<file path="src/rtl/snake_pkg.sv">
// Shared definitions for the snake game blocks: game state encoding,
// score width and default score/level constants.
package snake_pkg;

  typedef enum logic [1:0] {
    IDLE = 2'd0,
    PLAY = 2'd1,
    OVER = 2'd2
  } state_e;

  localparam int SCORE_WIDTH    = 7;
  localparam int SCORE_MAX_DEF  = 99;
  localparam int LEVEL_STEP_DEF = 10;

  typedef logic [SCORE_WIDTH-1:0] score_t;
  typedef logic [1:0]             level_t;

  localparam level_t LEVEL_MAX = 2'd3;

endpackage

</file>
<file path="src/rtl/score_keeper_if.sv">
// Game-event and score-display bundle between the game logic (master)
// and the score keeper (slave).
interface score_keeper_if;
  import snake_pkg::*;

  logic   game_start;
  logic   apple_eaten;
  logic   game_over;
  score_t score;
  logic   score_clr;
  level_t speed_level;
  logic   playing;
  score_t high_score;
  logic   new_record;

  modport master (
    output game_start, apple_eaten, game_over,
    input  score, score_clr, speed_level, playing, high_score, new_record
  );

  modport slave (
    input  game_start, apple_eaten, game_over,
    output score, score_clr, speed_level, playing, high_score, new_record
  );

endinterface

</file>
<file path="src/rtl/score_keeper_rise_detect.sv">
// Single-bit rising-edge detector: pulse while the input is high and the
// registered previous value is low.
module rise_detect (
  input  logic clk,
  input  logic rst_n,
  input  logic clr_i,
  input  logic d_i,
  output logic rise_o
);

  logic prev_q;
  logic prev_d;

  always_comb begin
    prev_d = clr_i ? 1'b0 : d_i;
  end

  // NOTE: clocked state uses non-blocking assignments so every register
  // samples the pre-edge value of its inputs.
  always_ff @(posedge clk or negedge rst_n) begin
    if (!rst_n) prev_q <= 1'b0;
    else        prev_q <= prev_d;
  end

  assign rise_o = d_i & ~prev_q;

endmodule

</file>
<file path="src/rtl/score_keeper.sv">
// Snake score keeper: IDLE/PLAY/OVER FSM, saturating score, speed level.
// Define SCORE_KEEPER_HIGH_SCORE_EN to keep a high score and record flag.
module score_keeper
  import snake_pkg::*;
#(
  parameter int SCORE_MAX  = SCORE_MAX_DEF,
  parameter int LEVEL_STEP = LEVEL_STEP_DEF
) (
  input  logic          clock_25,
  input  logic          reset,
  input  logic          sync_reset,
  score_keeper_if.slave bus
);

  // Clamp so the score always fits the two-digit display.
  localparam int SAT    = (SCORE_MAX > 99) ? 99 : SCORE_MAX;
  localparam int STEP_N = (LEVEL_STEP < 1) ? 1 : LEVEL_STEP;
  localparam int STEP_W = (STEP_N > 1) ? $clog2(STEP_N) : 1;

  typedef logic [STEP_W-1:0] step_t;

  localparam score_t SCORE_SAT = score_t'(SAT);
  localparam step_t  STEP_LAST = step_t'(STEP_N - 1);

  state_e state_q, state_d;
  score_t score_q, score_d;
  step_t  step_q,  step_d;
  level_t level_q, level_d;
  logic   clr_q,   clr_d;
  logic   apple_rise;

  rise_detect u_apple_rise (
    .clk    (clock_25),
    .rst_n  (reset),
    .clr_i  (sync_reset),
    .d_i    (bus.apple_eaten),
    .rise_o (apple_rise)
  );

  always_comb begin
    // NOTE: every next-state signal gets a default first; a path that
    // leaves one unassigned would infer a latch.
    state_d = state_q;
    score_d = score_q;
    step_d  = step_q;
    level_d = level_q;
    clr_d   = 1'b0;

    unique case (state_q)
      IDLE, OVER: begin
        if (bus.game_start) begin
          state_d = PLAY;
          score_d = '0;
          step_d  = '0;
          level_d = '0;
          clr_d   = 1'b1;
        end
      end
      PLAY: begin
        if (apple_rise && (score_q < SCORE_SAT)) begin
          score_d = score_q + 1'b1;
          if (step_q == STEP_LAST) begin
            step_d = '0;
            if (level_q != LEVEL_MAX) level_d = level_q + 2'd1;
          end else begin
            step_d = step_q + 1'b1;
          end
        end
        if (bus.game_over) state_d = OVER;
      end
      default: state_d = IDLE;
    endcase

    // Synchronous clear has the same effect as the async reset.
    if (sync_reset) begin
      state_d = IDLE;
      score_d = '0;
      step_d  = '0;
      level_d = '0;
      clr_d   = 1'b0;
    end
  end

  always_ff @(posedge clock_25 or negedge reset) begin
    if (!reset) begin
      state_q <= IDLE;
      score_q <= '0;
      step_q  <= '0;
      level_q <= '0;
      clr_q   <= 1'b0;
    end else begin
      state_q <= state_d;
      score_q <= score_d;
      step_q  <= step_d;
      level_q <= level_d;
      clr_q   <= clr_d;
    end
  end

  assign bus.score       = score_q;
  assign bus.score_clr   = clr_q;
  assign bus.speed_level = level_q;
  assign bus.playing     = (state_q == PLAY);

`ifdef SCORE_KEEPER_HIGH_SCORE_EN
  score_t high_q, high_d;
  logic   rec_q,  rec_d;

  // Record check uses score_d so an apple on the final cycle is included.
  always_comb begin
    high_d = high_q;
    rec_d  = rec_q;
    if ((state_q == PLAY) && (state_d == OVER)) begin
      rec_d = (score_d > high_q);
      if (score_d > high_q) high_d = score_d;
    end else if ((state_q == OVER) && (state_d != OVER)) begin
      rec_d = 1'b0;
    end
    if (sync_reset) begin
      high_d = '0;
      rec_d  = 1'b0;
    end
  end

  always_ff @(posedge clock_25 or negedge reset) begin
    if (!reset) begin
      high_q <= '0;
      rec_q  <= 1'b0;
    end else begin
      high_q <= high_d;
      rec_q  <= rec_d;
    end
  end

  assign bus.high_score = high_q;
  assign bus.new_record = rec_q;
`else
  assign bus.high_score = '0;
  assign bus.new_record = 1'b0;
`endif

endmodule

</file>
<file path="src/flat_wrapper.sv">
// flat-port wrapper written by rule: the top's interface ports become plain ports
module score_keeper_flat import snake_pkg::*;
#(
  parameter int SCORE_MAX  = SCORE_MAX_DEF,
  parameter int LEVEL_STEP = LEVEL_STEP_DEF
)
  (clock_25, reset, sync_reset, bus_game_start, bus_apple_eaten, bus_game_over, bus_score, bus_score_clr, bus_speed_level, bus_playing, bus_high_score, bus_new_record);
  score_keeper_if bus_i ();
  input  logic clock_25;
  input  logic reset;
  input  logic sync_reset;
  input wire logic [$bits(bus_i.game_start)-1:0] bus_game_start;
  input wire logic [$bits(bus_i.apple_eaten)-1:0] bus_apple_eaten;
  input wire logic [$bits(bus_i.game_over)-1:0] bus_game_over;
  output wire logic [$bits(bus_i.score)-1:0] bus_score;
  output wire logic [$bits(bus_i.score_clr)-1:0] bus_score_clr;
  output wire logic [$bits(bus_i.speed_level)-1:0] bus_speed_level;
  output wire logic [$bits(bus_i.playing)-1:0] bus_playing;
  output wire logic [$bits(bus_i.high_score)-1:0] bus_high_score;
  output wire logic [$bits(bus_i.new_record)-1:0] bus_new_record;
  assign bus_i.game_start = bus_game_start;
  assign bus_i.apple_eaten = bus_apple_eaten;
  assign bus_i.game_over = bus_game_over;
  assign bus_score = bus_i.score;
  assign bus_score_clr = bus_i.score_clr;
  assign bus_speed_level = bus_i.speed_level;
  assign bus_playing = bus_i.playing;
  assign bus_high_score = bus_i.high_score;
  assign bus_new_record = bus_i.new_record;
  score_keeper #(.SCORE_MAX(SCORE_MAX), .LEVEL_STEP(LEVEL_STEP)) u_core (.clock_25(clock_25), .reset(reset), .sync_reset(sync_reset), .bus(bus_i));
endmodule
</file>
<file path="config.mk">
export PLATFORM = asap7
export DESIGN_NAME = score_keeper_flat
export DESIGN_NICKNAME = d
export VERILOG_FILES = /design/src/rtl/snake_pkg.sv /design/src/rtl/score_keeper_if.sv /design/src/rtl/score_keeper_rise_detect.sv /design/src/rtl/score_keeper.sv /design/src/flat_wrapper.sv
export SDC_FILE = /design/constraint.sdc
export NUM_CORES = 1
export LEC_CHECK = 0
export BUFFER_PORTS_ARGS = -buffer_cell BUFx2_ASAP7_75t_R
export CAP_MARGIN = 10
export CORE_UTILIZATION = 57
export CORNER = TC
export CTS_BUF_LIST = BUFx2_ASAP7_75t_R BUFx4_ASAP7_75t_R BUFx8_ASAP7_75t_R
export CTS_CLUSTER_DIAMETER = 40
export CTS_CLUSTER_SIZE = 8
export DETAILED_ROUTE_END_ITERATION = 12
export GPL_ROUTABILITY_DRIVEN = 0
export PLACE_DENSITY_LB_ADDON = 0.12
export RECOVER_POWER = 100
export REMOVE_ABC_BUFFERS = 1
export SETUP_SLACK_MARGIN = 10.0
export SYNTH_ARGS = -nofsm -noshare
export SYNTH_HDL_FRONTEND = slang
export SYNTH_SLANG_ARGS = --single-unit
</file>
<file path="constraint.sdc">
# times in ps, capacitances in fF
create_clock -name clock_25 -period 330 [get_ports clock_25]
set_input_delay 99 -clock clock_25 [delete_from_list [all_inputs] [get_ports clock_25]]
set_output_delay 99 -clock clock_25 [all_outputs]
set_load 10 [all_outputs]
</file>
==> results by stage, run 1 <==
Run status:
- The run finished with clean final reports.

STA:
- The worst hold slack is 57.06 ps.
- The number of max-slew violations in the final report is 0.
- Setup repair after global routing left no endpoint under its margin.
- The slew at the pin with the worst max-slew slack is roughly 75 ps.
- The least setup slack across all paths after layout is 29.44 ps.
- The number of endpoints with negative hold slack in the final report is 0.
- In this run the tightest slew margin relative to its limit is 0.7668.
- The final setup violation count is 0.
- After layout, the minimum clock period comes to around 300 ps.
- The final-layout setup total negative slack is 0 ps.
- Static timing analysis puts the maximum clock frequency at approximately 3.3 GHz.
- Dividing the final minimum period by the clock period gives 0.9108.
- Between clock sinks in the finished design, the worst skew comes to 4.100 ps.

Floorplan:
- From bottom edge to top edge, the die measures between 7 and 8 µm.
- The horizontal extent of the die is ~7.3 µm.
- For this configuration, the core starts out at a cell density of 0.5996.
- The floorplan step defined a die boundary enclosing about 54 µm².
- 25 I/O pins were placed.
- The standard cell core area is 26.87 µm².
- The floorplan has 19 rows.

Clocking:
- Buffers added to address setup during post-CTS repair amount to 1.
- After clock tree synthesis, the clock-pin slew on the worst setup and hold paths is 31 ps.
- Counting the buffers created by CTS gives 3.
- The clock latency reported for the late side of the worst-skew pair is 45 ps.
- The total of hold buffers inserted after clock tree synthesis is 0.
- The TritonCTS clock tree is built.
- Post-CTS repair changed the size of 0 cells.
- The buffer levels on the longest clock path is 2.
- The clock root buffer is BUFx2_ASAP7_75t_R.
- CTS built an H-tree with a depth of 1.
- The count of clock tree sinks is 17.

Drt:
- The violation count after the first detailed-routing iteration is 43.
- The detailed-routing iteration count for the pre-antenna-repair pass is 3.
- Dividing the detail-routed wire length by the instance count gives approximately 1.5 µm.
- The remaining routing DRC violations is 0.
- In the routed layout, each cell is associated on average with a via count of 6.187.
- The final routed wirelength across all metal layers is 279 µm.
- The count of vias placed by the detailed router is 1157.
- The post-detailed-route count of antenna-violating nets is 0.

Synthesis:
- Sorting the synthesized cells by area gives the leading types as DFFASRHQNx1_ASAP7_75t_R, INVx1_ASAP7_75t_R, AO31x2_ASAP7_75t_R.
- The biggest area contributor in the post-synthesis netlist is DFFASRHQNx1_ASAP7_75t_R.
- A synthesized cell averages 0.1377 µm².
- The fraction of registers with async set or reset after synthesis is 1.000.
- The most used flip-flop cell after synthesis is DFFASRHQNx1_ASAP7_75t_R.
- The number of warnings printed during yosys synthesis is 1.
- The post-synthesis compound-gate area fraction came to 0.2317.
- The xor and xnor fraction of the mapped netlist area is 0.
- The main combinational cell family by area after synthesis is simple AND/OR/NAND/NOR gates.
- Of the total synthesized cell area, the portion taken by AND, OR, NAND and NOR gates is 0.2452.
- The post-synthesis cell count is about 120.
- The arithmetic-cell share of the synthesized area counting full adders, half adders and majority gates is 0.
- Sorting the synthesized cells by how often they occur yields INVx1_ASAP7_75t_R, DFFASRHQNx1_ASAP7_75t_R, BUFx2_ASAP7_75t_R.
- The number of synthesized register bits is 17.
- The share of synthesized area in the top cell type comes to 0.4000.
- The post-synthesis cell area is 16.11 µm².
- The share of the Yosys chip area taken by registers is 0.4000.
- The most common cell in the synthesized netlist is INVx1_ASAP7_75t_R.
- Counting distinct cell types in the post-synthesis netlist gives 31.

Power and ir drop:
- The leakage power of the design is 12.12 nW.
- The clock share of power is 0.304.
- The sequential fraction of design power is 0.403.
- The switching power of the nets is 42.01 µW.
- The maximum resistive drop on vdd is 0.003423 V.
- The total power is 96.66 µW.
- The switching portion of total power is 0.4346.
- Power spread over the standard cell area amounts to 5195 mW/mm².
- Of the total power, combinational logic draws 0.294.
- The cell-internal power is between 50 and 60 µW.

Worst setup path:
- Along the worst path, the maximum fanout reaches 5.
- In this run the critical register-to-register path is captured at u_core.step_q[2].
- The critical path required time is 231 ps.
- The endpoint kind of the worst setup timing path is an output port.
- For the worst setup path, the data arrival time is 202 ps.
- STA classifies the critical path startpoint as a register.
- Measured in cells, the most critical reg-to-reg path has a length of 5.
- The critical path's largest stage delay is 66 ps.
- In this run the worst setup path begins at u_core.state_q[0].
- The most critical setup path has its endpoint at bus_playing.
- Walking the worst path, the cells encountered are INVx1 -> AND2x2 -> BUFx2.
- For flop-to-flop paths, the worst setup slack is 60 ps.
- The standard cell with the maximum stage delay on the critical path is DFFASRHQNx1_ASAP7_75t_R.
- The worst register-to-register path begins at u_core.state_q[0].
- The critical path in this run is classified as register to output port.

Placement:
- After detailed placement, the total cell area comes to 18.28 µm².
- The worst setup slack after placement is 40.76 ps.
- The post-DP HPWL is 221.9 µm.
- Buffers placed on the I/O ports in this run total 16.

Run:
- The tool flagged a number of max-cap violations equal to 0.

Global routing:
- The via count of the first global-routing pass was 1048.
- Summed over all layers, the global routing overflow is 0.
- The first global-routing pass estimated 464 µm of wire.
- Across every metal layer, demand over resource in global routing totals 0.06956.
- The largest net degree at the start of global routing is 18.

Cells and area:
- The count of inserted antenna diode cells is 0.
- The finished cells cover about 19 µm².
- The layout-stage area growth over the synthesis result is 15.47%.
- The total number of nets in the final design is between 150 and 200.
- The share of layout cells above drive strength 1 is 0.2685.
- The number of fill cells is between 150 and 200.

Worst hold path:
- The class of the worst hold path is input port to asynchronous set/reset pin.
-- kinds of logic (layout without fill, tap and decap cells) --
kind of cell,count (synthesis),count (layout)
AND/OR/NAND/NOR,42,42
other,2,25
AO/OA/AOI/OAI,26,26
flip-flops,17,17
buffers and inverters,30,39
-- cell type report --
class / instances / area [µm²] / area share
Multi-Input combinational cell: 68 / 7.655 / 0.4114
Sequential cell: 17 / 6.444 / 0.3464
Timing Repair Buffer: 17 / 1.239 / 0.06661
Tap cell: 38 / 1.108 / 0.05956
Tie cell: 25 / 1.094 / 0.05878
Inverter: 18 / 0.7873 / 0.04232
Clock buffer: 3 / 0.2187 / 0.01176
Clock inverter: 1 / 0.05832 / 0.003135
-- worst min-delay path by stage --
stage / slack [ps] / cells after the start / endpoint / start
after floorplan: 55 / 1 / u_core.bus.speed_level[0] / u_core.bus.speed_level[0]
after global placement: 57 / 1 / u_core.bus.speed_level[0] / u_core.bus.speed_level[0]
after detailed placement: 58 / 1 / u_core.bus.speed_level[0] / u_core.bus.speed_level[0]
after CTS: 57 / 1 / u_core.bus.speed_level[0] / u_core.bus.speed_level[0]
after global routing: 57 / 1 / u_core.bus.score[2] / reset
final: 57 / 1 / u_core.bus.score[6] / reset
-- per-layer routing --
layer	GRT usage	wire length [µm]	share of wire	vias to the layer above
M1	-	-	-	445
M2	0.1514	100	0.36	615
M4	0.02193	27	0.097	18
M3	0.1369	136	0.49	79
M7	0	0	0	-
M6	0	0	0	0
M5	0.03156	15	0.054	0
-- power groups by stage --
stage,clock (mW),combinational (mW),sequential (mW)
floorplan,0,0.0226,0.0403
global placement,0,0.0274,0.0406
detailed placement,0,0.0275,0.0407
CTS,0.0300,0.0285,0.0390
global route,0.0317,0.0294,0.0391
finish,0.0294,0.0284,0.0389
-- registers in the layout, indices dropped and copies added (netlist names) --
register	flops
u_core.bus.score	7
u_core.bus.score_clr	1
u_core.bus.speed_level	2
u_core.state_q	2
u_core.step_q	4
u_core.u_apple_rise.prev_q	1
-- placed cells by master, fill, tap and decap left out, drive strengths merged --
cell and count:
AOI211 2, OR3 5, OAI22 1, NOR2 5
OR2 2, DFFASRHQN 17, AND3 6, TIELO 8
AO211 1, TIEHI 17, OR4 6, AO31 3
BUF 20, NAND2 2, AOI21 3, OAI21 1
AO21 6, AND5 3, OR5 1, AND4 5
OA31 2, AO22 1, OA211 3, AO221 1
AO32 1, OA21 1, AND2 7, INV 19
-- per-stage QoR --
stage | std cells | utilization
floorplan | 128 | -
global placement | 182 | 0.6804
detailed placement | 182 | 0.6804
CTS | 187 | 0.6940
global route | 187 | 0.6923
finish | 187 | 0.6923
-- worst max-delay path, delay by kind of cell, from the launching register on --
family | cells | cell delay, ps
flip-flops | 1 | 66
buffers and inverters | 2 | 64
AND/OR/NAND/NOR | 1 | 27
(Power assumes the default switching activity.)
==> run 2: changes to the inputs <==
--- a/config.mk
+++ b/config.mk
@@ -5,8 +5,8 @@
 export SDC_FILE = /design/constraint.sdc
 export NUM_CORES = 1
 export LEC_CHECK = 0
+export ABC_AREA = 1
 export BUFFER_PORTS_ARGS = -buffer_cell BUFx2_ASAP7_75t_R
-export CAP_MARGIN = 10
 export CORE_UTILIZATION = 57
 export CORNER = TC
 export CTS_BUF_LIST = BUFx2_ASAP7_75t_R BUFx4_ASAP7_75t_R BUFx8_ASAP7_75t_R
==> run 2 against run 1 <==
Net effect: power increased by 45%; sequential power rose by 33%; clock power grew 5%; combinational power increased by 100%; worst setup slack worse by 3.1 ps; fmax shrank 1.0%.
==> results by stage, run 2 <==
Run status:
- The run finished with clean final reports.

Floorplan:
- The starting utilization of the core area is 0.6069.
- The die covers approximately 55 µm².
- The number of rows created at floorplan is 19.
- For this design the top-level I/O count stands at 25.
- Measured along the x axis, the die boundary spans 7.430 µm.
- The region available for standard cell placement spans approximately 28 µm².
- Measured along the y axis, the die boundary spans 7.430 µm.

Worst setup path:
- Across all register-to-register paths, the minimum setup slack is between 50 and 60 ps.
- In this run the critical register-to-register path is captured at u_core.bus.score[2].
- The reg-to-reg startpoint is u_core.bus.score[0].
- At the worst endpoint, the required time is 231 ps.
- For the worst setup path, the data arrival time is 205 ps.
- The category of the critical setup timing path is register to output port.
- STA classifies the critical path startpoint as a register.
- The maximum fanout encountered on the critical timing path is 4.
- STA classifies the critical path endpoint as an output port.
- Measured in cells, the most critical reg-to-reg path has a length of 7.

STA:
- For the pin with the worst max-slew slack, the measured transition is 82.86 ps.
- After layout, the minimum clock period comes to between 300 and 400 ps.
- Setup violations remaining at the end of the flow were counted as 0.
- The final-layout setup total negative slack is 0 ps.
- Dividing the final minimum period by the clock period gives 0.9202.
- The normalized max-slew margin is 0.7411.
- The final setup skew is 3.502 ps.
- The achievable clock frequency is 3.293 GHz.
- Setup repair after global routing left no endpoint under its margin.
- The number of endpoints with negative hold slack in the final report is 0.
- The number of max-slew violations in the final report was 0.

Clocking:
- The number of gates given a new drive strength after cts is 0.
- Clock-pin slew was measured on the worst setup and hold paths at around 30 ps.
- The level count of the clock H-tree is 1.
- The root buffer cell chosen for the clock tree is BUFx2_ASAP7_75t_R.
- After clock tree synthesis, the setup repair step added 0 buffers.
- The tree built by TritonCTS fans out to 17 sinks.
- The buffer levels on the longest clock path is 2.
- The TritonCTS clock tree is built.
- Counting the buffers created by CTS gives 3.
- The total of hold buffers inserted after clock tree synthesis is 0.
- Clock latency on the worst-skew pair, taken at its later pin, is 44 ps.

Cells and area:
- The total number of nets in the final design is 171.
- The layout-stage area growth over the synthesis result is 16.22%.
- The number of antenna diodes in the final layout is 0.
- The register with the most flip-flops in the layout has 7 of them.
- The number of fill cells is 161.
- In the final layout, the share of cells above drive strength 1 is 0.2561.
- In the layout the commonest cells are INVx1_ASAP7_75t_R, BUFx2_ASAP7_75t_R, DFFASRHQNx1_ASAP7_75t_R, TIEHIx1_ASAP7_75t_R.

Synthesis:
- The most common cell in the netlist is INVx1_ASAP7_75t_R.
- The cell taking the most area after synthesis is DFFASRHQNx1_ASAP7_75t_R.
- The commonest cells after synthesis are INVx1_ASAP7_75t_R, DFFASRHQNx1_ASAP7_75t_R, NOR2x1_ASAP7_75t_R.
- Ranked by total cell area, the synthesized netlist is headed by DFFASRHQNx1_ASAP7_75t_R, OAI21x1_ASAP7_75t_R, NOR2x1_ASAP7_75t_R.
- The share of synthesized area in the top cell type comes to 0.3833.
- The number of synthesized register bits is 17.
- Each instance of the synthesized netlist takes up on average ~0.13 µm².
- Of the synthesized area, sequential elements account for 0.3833.
- Synthesis produced about 130 cells.
- The most used flip-flop cell after synthesis is DFFASRHQNx1_ASAP7_75t_R.
- After synthesis, the share of flip-flops with an asynchronous set or reset is 1.000.
- The mapped netlist covers 16.81 µm².
- The number of warnings printed during yosys synthesis is 1.
- After synthesis, the netlist uses 27 different library cells.

Drt:
- The detailed-routing iteration count for the pre-antenna-repair pass is 2.
- After detailed routing, the number of vias per cell comes to about 5.4.
- The violation count after the first detailed-routing iteration is 16.
- The count of nets left with antenna violations once routing finished came out at 0.
- The post-detailed-route wirelength per cell is 1.386 µm.
- The count of vias placed by the detailed router is 1094.
- In the routed design, unresolved DRC markers number 0.
- The final routed wirelength across all metal layers is 280 µm.

Power and ir drop:
- The share of total power dissipated in the clock network is 0.220.
- The switching power of the nets is 63.85 µW.
- The analysis attributes to cell leakage a power of 12.98 nW.
- Of the total power, combinational logic draws 0.411.
- The sequential fraction of design power is 0.369.
- Dividing total power by cell area gives a power density of 7154 mW/mm².
- The switching portion of total power is 0.4568.
- The internal power of the cells totals 75.91 µW.
- Across the VDD grid, the largest voltage drop is 0.003177 V.
- The total power is 139.8 µW.

Worst hold path:
- The worst hold path belongs to the class input port to asynchronous set/reset pin.

Placement:
- Port buffering added 16 buffers.
- The post-DP HPWL is 233 µm.

Global routing:
- Entering global routing, the biggest net connects 18 pins.
- Across every metal layer, demand over resource in global routing totals 0.06600.
- The total overflow left after global routing is 0.
- The via count of the first global-routing pass was 1096.
- The first-pass GRT wire length is 487 µm.

Run:
- The reported max-cap violation count is 0.
## run 2: cell types whose count changed in the layout (fill, tap and decap cells not counted), sizes merged, moves of 4 or more
cell	before	now
OA21	1	6
NAND2	2	11
AND4	5	1
OAI21	1	9
INV	19	25
NAND3	0	4
NOR2	5	14
AND2	7	2
OR4	6	0
OR3	5	0
## run 2: kinds of logic (layout without fill, tap and decap cells)
kind of cell	count (synthesis)	after routing	share of synthesized area
other	2	25	0.005204
AOI/OAI and AO/OA	31	31	0.1995
DFF	17	17	0.3833
xor gates and xnor gates	4	4	0.03816
and+or+nand+nor	40	40	0.2489
buffers and inverters	35	47	0.1249
## run 2: how the worst max path moves through the flow
stage / startpoint / endpoint / slack [ps]
6_report: u_core.bus.score[0] / bus_score[0] / 26
2_1_floorplan: bus_game_start / u_core.bus.score[5] / 60
3_3_place_gp: bus_game_start / u_core.step_q[2] / 36
4_1_cts: u_core.state_q[1] / bus_playing / 35
5_1_grt: u_core.bus.score[0] / bus_score[0] / 16
3_5_place_dp: bus_game_start / u_core.step_q[2] / 32
## run 2: area by class of cell
class | count | area [µm²] | area share
repair buffers | 18 | 1.312 | 0.06716
inverters | 25 | 1.166 | 0.05970
flip-flops and latches | 17 | 6.444 | 0.3299
well taps | 38 | 1.108 | 0.05672
tie cells | 25 | 1.094 | 0.05597
clock buffers | 4 | 0.2916 | 0.01493
multi-input cells | 75 | 8.121 | 0.4157
## run 2: power groups by stage
stage                     Clock (mW)  Combinational, mW  Sequential [mW]
after detailed placement           0             0.0584           0.0536
after global placement             0             0.0577           0.0534
after floorplan                    0             0.0495           0.0527
after CTS                     0.0315             0.0586           0.0523
after global routing          0.0328             0.0598           0.0519
final                         0.0308             0.0574           0.0516
## run 2: through the flow
stage               cells  utilization  setup slack, ps  area, µm²  hold slack [ps]
finish                202       0.7053            26.34      19.54            57.74
CTS                   202       0.7126            34.66      19.74            58.38
detailed placement    198       0.7021            31.99      19.45            65.71
global route          202       0.7053            16.44      19.54            56.67
floorplan             142            -            59.52      17.00            59.24
global placement      198       0.7021            35.64      19.45            63.51
## run 2: critical path: stages, from the launching register on
cell                     delay, ps
DFFASRHQNx1_ASAP7_75t_R         80
INVx1_ASAP7_75t_R               34
BUFx2_ASAP7_75t_R               46
## run 2: metal layers
metal | global-route usage | wire, µm
M2 | 0.1465 | 104
M6 | 0 | 0
M7 | 0 | 0
M3 | 0.1376 | 142
M4 | 0.02319 | 27
M5 | 0.01330 | 5
==> run 3: changes to the inputs <==
--- a/config.mk
+++ b/config.mk
@@ -7,7 +7,7 @@
 export LEC_CHECK = 0
 export ABC_AREA = 1
 export BUFFER_PORTS_ARGS = -buffer_cell BUFx2_ASAP7_75t_R
-export CORE_UTILIZATION = 57
+export CORE_UTILIZATION = 40
 export CORNER = TC
 export CTS_BUF_LIST = BUFx2_ASAP7_75t_R BUFx4_ASAP7_75t_R BUFx8_ASAP7_75t_R
 export CTS_CLUSTER_DIAMETER = 40
==> constraint.sdc (replaced) <==
# times in ps, capacitances in fF
create_clock -name clock_25 -period 330 [get_ports clock_25]
set_input_delay 33 -clock clock_25 [delete_from_list [all_inputs] [get_ports clock_25]]
set_output_delay 33 -clock clock_25 [all_outputs]
set_load 10 [all_outputs]
==> run 3 against run 2 <==
Net effect: design area up 1.5%; via count grew 1.3%; clock power rose by 3%; critical path depth up 4; sequential share of layout area shrank 0.49 points; highest routed layer unchanged.
==> results by stage, run 3 (synthesis results as in run 2) <==
Run status:
- The run finished with clean final reports.

Global routing:
- The combined global-route utilization of all metal layers is 0.05100.
- Entering global routing, the biggest net connects 18 pins.
- The first global-routing pass estimated 446 µm of wire.
- The via count of the first global-routing pass is around 1100.
- For this run the aggregate overflow at the end of global routing stands at 0.

Power and ir drop:
- The power per cell area is between 7000 and 8000 mW/mm².
- The worst-case IR drop observed on VDD is 0.001748 V.
- The leakage power of the design is between 10 and 15 nW.

Worst setup path:
- The critical path's largest stage delay is 80 ps.
- The category of the critical setup timing path is register to register.
- The most numerous cell type found on the critical path is AOI21x1_ASAP7_75t_R.
- The kind of cell with the highest combined delay along the critical path is compound AO/OA/AOI/OAI gates.
- Data on the critical path arrives at its endpoint at 306 ps.
- The endpoint kind of the worst setup timing path is a register.
- The critical path required time is 359 ps.
- In this run the worst path has a maximum fanout of 15.
- The critical path goes through INVx1 -> AOI21x1 -> AOI21x1 -> OAI21x1 -> AO21x1 -> NOR2x2.
- The category of the worst setup path launch point is a register.
- The number of buffer and inverter instances along the worst setup path is 1.
- For this design, the slowest cell found on the critical path is DFFASRHQNx1_ASAP7_75t_R.

Floorplan:
- The number of rows created at floorplan is 23.
- The region available for standard cell placement spans 39.91 µm².
- The die is ~8.5 µm wide.
- The boundary pin count is 25.
- The vertical die dimension is approximately 8.5 µm.
- For this configuration, the core starts out at a cell density of 0.4213.
- The floorplan step defined a die boundary enclosing 71.94 µm².

Cells and area:
- The register area is 6.444 µm².
- Excluding fillers, the count of instances in the completed layout stands at 210.
- The share of layout cells above drive strength 1 is 0.2622.
- The number of fill cells is 221.
- The register with the most flip-flops in the layout has 7 of them.
- The multi-input combinational cells in the finished layout cover a total of slightly above 8 µm².
- 0 antenna diodes ended up in the layout.
- The final instance area is 19.83 µm².
- The library cells used most frequently in the layout, excluding fill and tap cells, are INVx1_ASAP7_75t_R, BUFx2_ASAP7_75t_R, DFFASRHQNx1_ASAP7_75t_R, TIEHIx1_ASAP7_75t_R, NOR2x1_ASAP7_75t_R.
- The total number of nets in the final design is 171.
- The layout-stage area growth over the synthesis result is 17.95%.

Drt:
- After detailed routing, the number of vias per cell comes to 5.276.
- The post-detailed-route wirelength per cell is around 1.3 µm.
- In the final routing, the length of wire on M2 measures roughly 100 µm.
- Detailed routing placed a total of ~27 µm of wire on M4.
- After detailed routing, the number of remaining DRC violations is 0.
- The violation count after the first detailed-routing iteration is 13.
- The first detailed-routing pass ran for 2 iterations.
- The count of vias placed by the detailed router is about 1100.
- The highest signal layer in the routed design is M5.
- Summed over all layers, the routed wires come to 276 µm.
- The count of nets left with antenna violations once routing finished came out at 0.
- Wire segments on M3 add up to 131 µm in the final route.

STA:
- The slew at the pin with the worst max-slew slack is 145.4 ps.
- The number of endpoints with negative hold slack in the final report was 0.
- The number of max-slew violations in the final report was 0.
- Between clock sinks in the finished design, the worst skew comes to 3.148 ps.
- Setup repair after global routing left no endpoint under its margin.
- Summed over all failing endpoints, the final setup total negative slack is 0 ps.
- The final setup violation count is 0.
- The normalized max-slew margin is 0.5455.
- For the finished layout, the period the worst path requires is roughly 280 ps.
- For this run, the top clock speed supported by timing is 3.602 GHz.
- Of the available clock period, the critical path in the final layout requires 0.8413.

Run:
- The tool flagged a number of max-cap violations equal to 0.

Clocking:
- The number of buffers inserted to repair setup after CTS is 0.
- The clock root buffer is BUFx2_ASAP7_75t_R.
- Buffers inserted during clock tree synthesis total 3.
- Clock-pin slew was measured on the worst setup and hold paths at 30 ps.
- The level count of the clock H-tree is 1.
- The TritonCTS clock tree is built.
- The count of clock tree sinks is 17.
- Clock latency on the worst-skew pair, taken at its later pin, is 45 ps.
- Counting along the longest clock path gives a buffer depth of 2.

Placement:
- Summed over all nets, the half-perimeter wirelength after detailed placement is 225.7 µm.
- In this run the tool buffered the top-level ports with 16 buffer cells.
- The area of placed instances is between 15 and 20 µm².
- The count of placed standard cells including taps is roughly 210.

Worst hold path:
- The path class of the tightest hold or removal check is input port to asynchronous set/reset pin.
[run 3: cell count changes in the layout (fill, tap and decap cells not counted)]
| cell | change |
|---|---|
| NAND2x1_ASAP7_75t_R | -1 |
| NAND2x2_ASAP7_75t_R | +1 |
[run 3: layout make-up]
type | instances | area share
flip-flops and latches | 17 | 0.3250
well taps | 46 | 0.06765
inverters | 25 | 0.05882
tie cells | 25 | 0.05515
multi-input cells | 75 | 0.4125
repair buffers | 18 | 0.06618
clock buffers | 4 | 0.01471
[run 3: report_power, final]
group / switching, mW / internal, mW
sequential: 0.00613 / 0.0450
clock: 0.0192 / 0.0124
combinational: 0.0390 / 0.0185
total: 0.0643 / 0.0759
[run 3: timing repair]
action | in CTS | in global routing
hold endpoints to repair | 17 | 0
setup endpoints to repair | 0 | 0
gates resized for setup | 0 | 0
hold buffers | 1 | 0
[run 3: worst paths after layout]
kind,startpoint,endpoint,slack [ps],depth (start not counted)
setup / recovery,u_core.bus.score[0],u_core.bus.score[5],52,6
hold / removal,reset,u_core.bus.score[0],7,2
setup reg to reg,u_core.bus.score[0],u_core.bus.score[5],52,6
hold reg to reg,u_core.step_q[2],u_core.step_q[2],62,1
max in group asynchronous,reset,u_core.state_q[1],301,2
min in group clock_25,bus_game_start,u_core.bus.score_clr,8,2
[run 3: through the flow]
step	hold slack (ps)	worst slack (ps)	power [mW]	utilization
floorplan	11.84	60.09	0.1022	-
detailed placement	46.13	62.81	0.1115	0.4910
finish	6.886	52.37	0.1402	0.4969
CTS	5.923	58.13	0.1431	0.5002
global route	4.908	37.73	0.1457	0.4969
global placement	46.07	65.20	0.1112	0.4910
[run 3: routing by layer]
metal,up-vias,track usage
M7,-,0
M6,0,0
M5,0,0.02125
M4,13,0.02501
M3,42,0.1022
M2,614,0.1018
M1,439,-
